**config.mk**
```make
export PLATFORM = ihp-sg13g2
export DESIGN_NAME = vector_list_writer
export DESIGN_NICKNAME = d
export VERILOG_FILES = /design/src/rtl/vector_list_writer.sv
export SDC_FILE = /design/constraint.sdc
export NUM_CORES = 1
export LEC_CHECK = 0
export BUFFER_PORTS_ARGS = -buffer_cell sg13g2_buf_2
export CAP_MARGIN = 20
export CORE_MARGIN = 20
export CORE_UTILIZATION = 30
export CTS_BUF_LIST = sg13g2_buf_8
export CTS_CLUSTER_SIZE = 6
export DETAILED_ROUTE_END_ITERATION = 8
export GPL_ROUTABILITY_DRIVEN = 0
export HOLD_SLACK_MARGIN = 0.12
export PLACE_DENSITY = 0.53
export SYNTH_ARGS = -nofsm -noshare
export SYNTH_HDL_FRONTEND = slang
export SYNTH_SLANG_ARGS = --single-unit
```
**constraint.sdc**
```tcl
create_clock -name clk -period 1.9 [get_ports clk]
set_input_delay 0.095 -clock clk [delete_from_list [all_inputs] [get_ports clk]]
set_output_delay 0.095 -clock clk [all_outputs]
set_load 0.02 [all_outputs]
```
**src/rtl/vector_list_writer.sv**
```systemverilog
// rtl/vector_list_writer.sv - packs draw commands into a ping-pong vector-list RAM, pads, swaps on frame_drawn
// Optional VECTOR_WRITER_STATS_EN adds dropped_cnt (overflow-dropped command counter).
module vector_list_writer #(
  parameter int OUT_WIDTH    = 8,
  parameter int ADDRESSWIDTH = 8,
  parameter int DATAWIDTH    = 18,
  parameter int FRAME_MIN    = 0,
  parameter int FRAME_MAX    = 255
) (
  input  logic                    clk,
  input  logic                    rst,
  input  logic                    cmd_valid,
  output logic                    cmd_ready,
  input  logic [OUT_WIDTH-1:0]    cmd_x,
  input  logic [OUT_WIDTH-1:0]    cmd_y,
  input  logic                    cmd_line,
  input  logic                    cmd_pos,
  input  logic                    cmd_last,
  input  logic                    frame_drawn,
  output logic                    wr_en,
  output logic                    wr_bank,
  output logic [ADDRESSWIDTH-1:0] wr_addr,
  output logic [DATAWIDTH-1:0]    wr_data,
  output logic                    rd_bank,
  output logic                    swapped,
  output logic                    overflow
`ifdef VECTOR_WRITER_STATS_EN
  ,
  output logic [7:0]              dropped_cnt
`endif
);

  typedef enum logic [1:0] {S_WRITE, S_PAD, S_WAIT_SWAP} state_t;

  // One extra pointer bit so that "past FRAME_MAX" is representable even when FRAME_MAX is the top address.
  localparam logic [ADDRESSWIDTH:0] PTR_MIN = (ADDRESSWIDTH+1)'(FRAME_MIN);
  localparam logic [ADDRESSWIDTH:0] PTR_MAX = (ADDRESSWIDTH+1)'(FRAME_MAX);

  state_t                    state_q, state_d;
  logic [ADDRESSWIDTH:0]     ptr_q, ptr_d, ptr_inc;
  logic                      wr_en_q, wr_en_d;
  logic                      wr_bank_q, wr_bank_d;
  logic                      rd_bank_q, rd_bank_d;
  logic [ADDRESSWIDTH-1:0]   wr_addr_q, wr_addr_d;
  logic [DATAWIDTH-1:0]      wr_data_q, wr_data_d;
  logic                      swapped_q, swapped_d;
  logic                      overflow_q, overflow_d;
  logic [2*OUT_WIDTH-1:0]    last_xy_q, last_xy_d;
  logic                      accept, in_range, drop, do_swap;

  assign ptr_inc  = ptr_q + (ADDRESSWIDTH+1)'(1);
  assign in_range = (ptr_q <= PTR_MAX);
  assign accept   = cmd_valid && cmd_ready;

  always_comb begin
    state_d    = state_q;
    ptr_d      = ptr_q;
    wr_en_d    = 1'b0;
    wr_bank_d  = wr_bank_q;
    rd_bank_d  = rd_bank_q;
    wr_addr_d  = wr_addr_q;
    wr_data_d  = wr_data_q;
    swapped_d  = 1'b0;
    overflow_d = overflow_q;
    last_xy_d  = last_xy_q;
    drop       = 1'b0;
    do_swap    = 1'b0;
    cmd_ready  = (state_q == S_WRITE);

    case (state_q)
      S_WRITE: begin
        if (accept) begin
          if (in_range) begin
            wr_en_d   = 1'b1;
            wr_addr_d = ptr_q[ADDRESSWIDTH-1:0];
            wr_data_d = DATAWIDTH'({cmd_y, cmd_x, cmd_line, cmd_pos});
            ptr_d     = ptr_inc;
            last_xy_d = {cmd_y, cmd_x};
          end else begin
            overflow_d = 1'b1;
            drop       = 1'b1;
          end
          if (cmd_last) begin
            state_d = (ptr_d <= PTR_MAX) ? S_PAD : S_WAIT_SWAP;
          end
        end
      end
      S_PAD: begin
        // Pad word repositions to the last point without drawing.
        wr_en_d   = 1'b1;
        wr_addr_d = ptr_q[ADDRESSWIDTH-1:0];
        wr_data_d = DATAWIDTH'({last_xy_q, 1'b0, 1'b1});
        ptr_d     = ptr_inc;
        if (ptr_q >= PTR_MAX) begin
          state_d = S_WAIT_SWAP;
        end
      end
      S_WAIT_SWAP: begin
        if (frame_drawn) begin
          do_swap    = 1'b1;
          rd_bank_d  = wr_bank_q;
          wr_bank_d  = ~wr_bank_q;
          ptr_d      = PTR_MIN;
          overflow_d = 1'b0;
          swapped_d  = 1'b1;
          state_d    = S_WRITE;
        end
      end
      default: state_d = S_WRITE;
    endcase
  end

  always_ff @(posedge clk or posedge rst) begin
    if (rst) begin
      state_q    <= S_WRITE;
      ptr_q      <= PTR_MIN;
      wr_en_q    <= 1'b0;
      wr_bank_q  <= 1'b1;
      rd_bank_q  <= 1'b0;
      wr_addr_q  <= PTR_MIN[ADDRESSWIDTH-1:0];
      wr_data_q  <= '0;
      swapped_q  <= 1'b0;
      overflow_q <= 1'b0;
      last_xy_q  <= '0;
    end else begin
      state_q    <= state_d;
      ptr_q      <= ptr_d;
      wr_en_q    <= wr_en_d;
      wr_bank_q  <= wr_bank_d;
      rd_bank_q  <= rd_bank_d;
      wr_addr_q  <= wr_addr_d;
      wr_data_q  <= wr_data_d;
      swapped_q  <= swapped_d;
      overflow_q <= overflow_d;
      last_xy_q  <= last_xy_d;
    end
  end

  assign wr_en    = wr_en_q;
  assign wr_bank  = wr_bank_q;
  assign rd_bank  = rd_bank_q;
  assign wr_addr  = wr_addr_q;
  assign wr_data  = wr_data_q;
  assign swapped  = swapped_q;
  assign overflow = overflow_q;

`ifdef VECTOR_WRITER_STATS_EN
  logic [7:0] dropped_q;

  always_ff @(posedge clk or posedge rst) begin
    if (rst) begin
      dropped_q <= 8'd0;
    end else if (do_swap) begin
      dropped_q <= 8'd0;
    end else if (drop && (dropped_q != 8'hFF)) begin
      dropped_q <= dropped_q + 8'd1;
    end
  end

  assign dropped_cnt = dropped_q;
`else
  logic unused_stats;
  assign unused_stats = drop ^ do_swap;
`endif

endmodule
```
==> results of run 1 <==
-- sequential cells by signal, indices dropped and copies added, names as in the netlist --
signal,flops
wr_en,1
swapped,1
wr_bank,1
ptr_q,9
wr_data,18
wr_addr,8
rd_bank,1
overflow,1
state_q,2
last_xy_q,16
-- routing by layer --
metal	wire length, µm	track usage, %	part of all wire [%]
Metal2	4700	11.5	54
Metal3	3970	7.81	45
Metal4	57	0	0.65
Metal5	0	0	0
-- cells by family after synthesis --
group,after synthesis
DFF,58
and+or+nand+nor,43
buffers and inverters,34
muxes,25
AOI/OAI and AO/OA,62
xor gates and xnor gates,1
-- worst register-to-register path, delay by kind of cell, from the launching register on --
kind          cells  stage delay [ns]
simple gates      2             0.29
flops             1             0.24
mux               1             0.21
buf+inv           2             0.44
-- final timing paths --
check	start	cells past startpoint	slack (ns)	endpoint
max	state_q[0]	5	0.60	last_xy_q[7]
min	cmd_valid	3	0.15	state_q[0]
max reg2reg	state_q[0]	5	0.60	last_xy_q[7]
min reg2reg	wr_addr[6]	2	0.28	wr_addr[6]
max in group asynchronous	rst	5	0.87	wr_addr[4]
min in group asynchronous	rst	3	0.46	overflow
-- area by class of cell --
| cell class | count | area (µm²) | share of cell area (%) |
|---|---|---|---|
| clock inverters | 6 | 32.7 | 0.554 |
| clock buffers | 17 | 401 | 6.80 |
| inverters | 24 | 132 | 2.25 |
| flip-flops and latches | 58 | 2840 | 48.2 |
| multi-input cells | 131 | 1500 | 25.4 |
| repair buffers | 97 | 992 | 16.8 |
-- power groups by stage --
stage / clock [mW] / combinational, mW / sequential, mW
2_1_floorplan: 0 / 0.328 / 2.35
3_5_place_dp: 0 / 0.694 / 2.28
3_3_place_gp: 0 / 0.693 / 2.27
6_report: 1.02 / 0.706 / 2.26
4_1_cts: 1.03 / 0.726 / 2.27
5_1_grt: 1.09 / 0.785 / 2.29
-- per-stage QoR --
step                      utilization [%]  setup WS (ns)
after global routing                 40.9          0.437
after detailed placement             35.5          0.621
after CTS                            40.9          0.609
after floorplan                         -          0.580
after global placement               35.5          0.625
final                                40.9          0.602
-- cell usage in the layout, fill, tap and decap left out, drive strengths merged, types with 2 or more instances in the layout --
| cell | netlist | routed |
|---|---|---|
| nand3 | 3 | 3 |
| nor4 | 2 | 2 |
| nor2b | 2 | 2 |
| nor3 | 2 | 2 |
| buf | 10 | 93 |
| mux2 | 25 | 25 |
| nor2 | 6 | 6 |
| a21o | 6 | 6 |
| a22oi | 17 | 17 |
| nand2 | 10 | 10 |
| and2 | 3 | 3 |
| dlygate4sd3 | 0 | 21 |
| nand2b | 6 | 6 |
| dfrbpq | 58 | 58 |
| and3 | 3 | 3 |
| inv | 24 | 30 |
| and4 | 3 | 3 |
| a21oi | 8 | 8 |
| o21ai | 30 | 30 |
==> results.tsv, run 1 <==
metric	value	unit
failing checks	max-fanout violations	
sequential power share	56.7	%
Worst Setup Start Kind	register	
Cell Int Power	3.12	mW
relative max-transition margin	85.2	%
syn_nets	246	
Bufs and invs on worst path	2	
simple-gate share of the synthesized area	8.90	%
synthesized instance count	223	
post-synthesis register bit count	58	
critical path's largest stage delay	0.24	ns
dpl cells	289	
pwr dens	676	nW/µm²
setup bufs post-CTS	0	
largest area contributor in the netlist	dfrbpq_1	
Psw	0.869	mW
Detail Route Antenna Nets	0	
multiplexer area fraction after synthesis	9.93	%
Crit path max-delay family	buffers and inverters	
status	finished with violations	
Slew Viols, Final	0	
Num CTS Buffers	17	
latest clock arrival within the worst-skew pair	0.22	ns
H-tree depth	4	
number of global-route vias before repair	2156	
Least-Margin Pin Slew	0.371	ns
post-synthesis sequential area ratio	62.2	%
Commonest cells post-synth	dfrbpq_1, o21ai_1, mux2_1	
P_leak	569	nW
largest family of logic cells by synthesized area	compound AO/OA/AOI/OAI gates	
cell breakdown of the critical path	nor2_1, nor2b_1, buf_1, buf_1, mux2_1	
Synth area leaders	dfrbpq_1, mux2_1, o21ai_1	
Avg Inst Size Synth	20.5	µm²
Worst EP required	2.00	ns
CP arrival	1.40	ns
GRT overflow	0	
die span in y	163	µm
Hold-fix buffers, CTS	21	
fin crit share	68.3	%
worst-case clock skew	0.00338	ns
Finished Cell Area	5890	µm²
Die ar.	26700	µm²
Comb power frac	17.7	%
Placed Area	5120	µm²
CTS Buffer Depth	2	
compound-gate portion of the synthesized area	13.6	%
# nets final	352	
global-route wire length before repair	13700	µm
Via Count	1955	
CTS sink cnt	58	
Period minus WS final	1.30	ns
Synth top area share	62.2	%
VDD IR max	0.00464	V
# setup viols final	0	
CTS root buf	buf_8	
pins over their fanout limit	1	
Synth Cell Area	4570	µm²
tap cells	0	
io pins	55	
Net Sw Frac	21.8	%
dominant cell by count in the synthesized netlist	dfrbpq_1	
ANT cells	0	
Core Region	14400	µm²
CP Max Fanout	8	
routed len/inst	26.2	µm
min-delay worst type	input port to register	
DP HPWL	6420	µm
CTS tree	built	
Horiz. Die Dim	163	µm
Warnings, synthesis	1	
Vias/cell	5.87	
cell mode on critical path	buf_1	
Initial DRT Pass Iterations	4	
TNS Setup	0	ns
I/O Buffers	54	
critical path class	register to register	
Max-cap violations	0	
DRC Markers	0	
fmax	770	MHz
FILL cells	894	
Worst setup EP type	register	
Post-CTS Resized	0	
antenna violations before repair	0	
share of cells above drive strength 1	22.2	%
setup repair after global routing missed its margin	false	
XOR/XNOR share of the synthesized area	0.318	%
worst hold margin	0.146	ns
final non-filler cell total	333	
pin count of the biggest net entering global routing	17	
P&R area growth vs syn	29.1	%
Worst-path clk slew	0.03	ns
initial core utilization	31.7	%
Final Hold Vio Count	0	
slowest CP cell	dfrbpq_1	
Synth cell types	28	
total routed wirelength	8720	µm
Synth Flop Type	dfrbpq_1	
DR iter-0 viols	53	
GR Util All Layers	4.72	%
clock share of power	25.6	%
row count	31	
total power draw	3.98	mW
Power figures use the tool's default switching activity.
==> run 2: changes to the inputs <==
- PLACE_DENSITY: 0.53 -> 0.55
- clock period: 1.9 -> 1.18 ns (I/O delays scaled with it)
==> results.tsv, run 2 (synthesis results as in run 1) <==
metric	value	unit	change
latest clock arrival within the worst-skew pair	0.22	ns	about the same
io pins	55		unchanged
global-route wire length before repair	13800	µm	+1.1%
Core Region	14400	µm²	unchanged
CTS Buffer Depth	2		unchanged
Via Count	1972		+0.87%
CTS tree	built		
Largest register FFs	18		unchanged
pin count of the biggest net entering global routing	17		unchanged
total routed wirelength	8750	µm	+0.33%
DR iter-0 viols	99		+87%
row count	31		unchanged
Final Hold Vio Count	0		unchanged
Num CTS Buffers	17		unchanged
TNS Setup	0	ns	unchanged
worst-case clock skew	0.00274	ns	-0.000638 ns
Worst-path clk slew	0.03	ns	about the same
flop2flop setup slack	0.09	ns	-0.51 ns
min-delay worst type	register to register		
Detail Route Antenna Nets	0		unchanged
Max-cap violations	0		unchanged
GRT overflow	0		unchanged
# setup viols final	0		unchanged
P_leak	563	nW	-0.89%
Finished Cell Area	6020	µm²	+2.2%
VDD IR max	0.0109	V	+130%
number of global-route vias before repair	2168		+0.56%
commonest non-fill, non-tap cells in the layout	buf_2, dfrbpq_1, o21ai_1, inv_1, mux2_1		
setup repair after global routing missed its margin	false		
initial core utilization	31.7	%	unchanged
Die ar.	26700	µm²	unchanged
Slew Viols, Final	0		unchanged
pins over their fanout limit	1		unchanged
CTS root buf	buf_8		
Vias/cell	5.75		-2.1%
Least-Margin Pin Slew	0.364	ns	-0.00631 ns
antenna violations before repair	0		unchanged
H-tree depth	4		unchanged
final non-filler cell total	343		+3.0%
DP HPWL	6410	µm	-0.13%
pwr dens	1070	nW/µm²	+59%
Worst setup EP type	register		
fin crit share	92.5	%	
CP arrival	1.19	ns	-0.21 ns
dpl cells	298		+3.1%
Worst EP required	1.28	ns	-0.72 ns
failing checks	max-fanout violations		
P&R area growth vs syn	31.9	%	
DRC Markers	0		unchanged
Period minus WS final	1.09	ns	
most common cell after layout, fill and taps aside	buf_2		
tap cells	0		unchanged
CP Max Fanout	8		unchanged
# nets final	362		+2.8%
fmax	916	MHz	
worst hold margin	0.281	ns	+0.135 ns
critical path class	input port to register		
Worst Setup Start Kind	input port		
relative max-transition margin	85.5	%	+0.25 points
routed len/inst	25.5	µm	-2.6%
die span in y	163	µm	unchanged
Placed Area	5230	µm²	+2.1%
share of cells above drive strength 1	25.4	%	+3.1 points
Horiz. Die Dim	163	µm	unchanged
GR Util All Layers	4.76	%	+0.037 points
CTS sink cnt	58		unchanged
status	finished with violations		
I/O Buffers	54		unchanged
Initial DRT Pass Iterations	4		unchanged
ANT cells	0		unchanged
[run 2: changes by cell type in the layout (fill, tap and decap cells not counted), sizes merged]
cell         delta
buf             +9
dlygate4sd3     +1
[run 2: cell type report]
type                            count  area, µm²
Timing Repair Buffer              107       1120
Clock inverter                      6       32.7
Multi-Input combinational cell    131       1500
Fill cell                         880       8380
Sequential cell                    58       2840
Clock buffer                       17        401
Inverter                           24        138
[run 2: metrics by stage]
stage	total power, mW	utilization [%]	setup WS, ns
after floorplan	4.32	-	0.0919
final	6.46	41.8	0.0889
after global routing	6.76	41.8	0.0151
after detailed placement	4.82	36.3	0.102
after CTS	6.53	41.8	0.0851
after global placement	4.81	36.3	0.121
[run 2: report_power, final]
group	internal [mW]	switching, mW	total (mW)
combinational	0.584	0.608	1.19
clock	1.06	0.583	1.64
sequential	3.40	0.221	3.62
total	5.05	1.41	6.46
[run 2: what timing repair did]
action | in CTS | in global routing
hold endpoints to repair | 39 | 0
setup buffers | 0 | 0
resized for setup | 0 | 2
setup endpoints to repair | 0 | 6
hold buffers | 22 | 0
[run 2: per-layer routing]
| metal | vias to the layer above | share of wire [%] | wire (µm) | global-route usage (%) |
|---|---|---|---|---|
| Metal4 | 0 | 0.45 | 39 | 0 |
| Metal2 | 900 | 55 | 4780 | 11.6 |
| Metal3 | 6 | 45 | 3930 | 7.85 |
| Metal1 | 1066 | - | - | - |
| Metal5 | - | 0 | 0 | 0 |
[run 2: critical path, stage by stage]
cell and delay [ns]:
dlygate4sd3_1 0.36, buf_2 0.09, nand2b_1 0.07, a21o_1 0.20, buf_1 0.21, mux2_1 0.20
[run 2: worst paths after layout]
check | startpoint | end | cells after the start
worst max register to register | ptr_q[8] | wr_addr[2] | 4
max in group asynchronous | rst | last_xy_q[15] | 5
worst min-delay path | rd_bank | rd_bank | 2
min in group asynchronous | rst | last_xy_q[3] | 3
worst min register to register | rd_bank | rd_bank | 2
worst max-delay path | cmd_valid | wr_addr[2] | 6
==> run 3: changes to the inputs <==
- CTS_BUF_LIST: sg13g2_buf_8 -> default
- CTS_CLUSTER_SIZE: 6 -> default
- PLACE_DENSITY: 0.55 -> 0.53
==> results.tsv, run 3 (synthesis results as in run 1) <==
metric	value	unit	change
share of cells above drive strength 1	24.6	%	-0.73 points
CTS sink cnt	58		unchanged
wl on Metal2	4810	µm	+0.71%
CP arrival	1.30	ns	+0.11 ns
relative max-transition margin	90.7	%	+5.3 points
pin count of the biggest net entering global routing	17		unchanged
row count	31		unchanged
Final Hold Vio Count	0		unchanged
setup repair after global routing missed its margin	false		
most crowded layer after global routing	Metal2		
failing checks	max-fanout violations		
fin crit share	92.5	%	about the same
Largest register FFs	18		unchanged
min-delay worst type	input port to register		
most common cell after layout, fill and taps aside	buf_2		
WL Metal4	118	µm	+200%
Worst EP required	1.39	ns	+0.11 ns
critical path's largest stage delay	0.24	ns	-0.12 ns
slowest CP cell	dfrbpq_1		
Worst Setup Start Kind	register		
TNS Setup	0	ns	unchanged
Metal4 usage	0	%	unchanged
# nets final	364		+0.55%
CTS root buf	buf_4		
Slew Viols, Final	0		unchanged
Die ar.	26700	µm²	unchanged
H-tree depth	4		unchanged
global-route track usage on Metal3	7.40	%	-0.45 points
commonest non-fill, non-tap cells in the layout	buf_2, dfrbpq_1, o21ai_1, inv_1, mux2_1		
Detail Route Antenna Nets	0		unchanged
pwr dens	1070	nW/µm²	-0.55%
cell mode on critical path	buf_2		
VDD IR max	0.00997	V	-8.5%
ANT cells	0		unchanged
GRT overflow	0		unchanged
CTS tree	built		
Least-Margin Pin Slew	0.233	ns	-0.132 ns
P&R area growth vs syn	31.7	%	
flop2flop setup slack	0.09	ns	about the same
setup bufs post-CTS	0		unchanged
Worst-path clk slew	0.03	ns	about the same
Worst setup EP type	register		
Place WS	0.100	ns	-0.00167 ns
Bufs and invs on worst path	2		-1
Crit path max-delay family	buffers and inverters		
CTS Buffer Depth	2		unchanged
initial core utilization	31.7	%	unchanged
Period minus WS final	1.09	ns	+0.000730 ns
DP HPWL	6400	µm	-0.15%
fmax	916	MHz	about the same
global-route wire length before repair	13700	µm	-0.89%
io pins	55		unchanged
FILL cells	896		+1.8%
GR Util All Layers	4.74	%	-0.026 points
critical path class	register to register		
Setup WS post-layout	0.0882	ns	-0.000730 ns
# setup viols final	0		unchanged
die span in y	163	µm	unchanged
latest clock arrival within the worst-skew pair	0.33	ns	+0.11 ns
pins over their fanout limit	1		unchanged
routed len/inst	25.4	µm	-0.60%
I/O Buffers	54		unchanged
cell breakdown of the critical path	nor2_1, nor2b_1, buf_2, buf_2, mux2_1		
DR iter-0 viols	66		-33%
length of routed Metal3 wiring	3820	µm	-2.9%
number of global-route vias before repair	2130		-1.8%
Initial DRT Pass Iterations	4		unchanged
Via Count	1970		-0.10%
antenna violations before repair	0		unchanged
worst-case clock skew	0.00237	ns	-0.000377 ns
total routed wirelength	8750	µm	about the same
Vias/cell	5.71		-0.68%
Max-cap violations	0		unchanged
status	finished with violations		
area of the multi-input gates	1500	µm²	+0.12%
Core Region	14400	µm²	unchanged
Num CTS Buffers	17		unchanged
Metal2 Use GR	12.1	%	+0.46 points
register area	2840	µm²	unchanged
DRC Markers	0		unchanged
Horiz. Die Dim	163	µm	unchanged
tap cells	0		unchanged
CP Max Fanout	8		unchanged
P_leak	562	nW	-0.18%
run 3: cell types whose count changed in the layout (fill, tap and decap cells not counted), sizes merged:
cell,before,now
buf,102,104
run 3: layout make-up:
type	instances	share of cell area (%)
repair buffers	109	18.6
clock inverters	6	0.543
flip-flops and latches	58	47.2
clock buffers	17	6.51
inverters	24	2.23
multi-input cells	131	24.9
run 3: where the power goes:
group | switching, mW | internal, mW
registers | 0.217 | 3.40
clock network | 0.580 | 1.03
logic | 0.602 | 0.582
total | 1.40 | 5.02
run 3: timing repair:
item,CTS,global route
endpoints found under the hold margin,48,0
resized for setup,0,2
setup endpoints to repair,0,4
hold buffers,22,0
run 3: worst reg2reg max path: stages, from the launching register on:
cell and delay, ns:
dfrbpq_1 0.24, nor2_1 0.12, nor2b_1 0.14, buf_2 0.15, buf_2 0.16, mux2_1 0.18
run 3: per-layer routing:
layer / share of wire (%) / vias up
Metal1: - / 1070
Metal2: 55 / 886
Metal3: 44 / 14
Metal4: 1.3 / 0
Metal5: 0 / -
run 3: worst paths after layout:
kind / startpoint / depth (start not counted) / endpoint
setup / recovery: state_q[0] / 5 / last_xy_q[9]
hold / removal: frame_drawn / 3 / state_q[1]
setup reg to reg: state_q[0] / 5 / last_xy_q[9]
hold reg to reg: wr_addr[6] / 2 / wr_addr[6]
max in group asynchronous: rst / 5 / last_xy_q[9]
min in group asynchronous: rst / 3 / wr_data[3]
run 3: per-stage QoR:
step | hold slack, ns | cells | power, mW | util [%] | cell area, µm²
5_1_grt | 0.251 | 345 | 6.72 | 41.8 | 6020
4_1_cts | 0.246 | 345 | 6.50 | 41.8 | 6010
6_report | 0.268 | 345 | 6.42 | 41.8 | 6020
2_1_floorplan | 0.140 | 223 | 4.32 | - | 4570
3_3_place_gp | 0.237 | 300 | 4.80 | 36.3 | 5230
3_5_place_dp | 0.237 | 300 | 4.81 | 36.3 | 5230
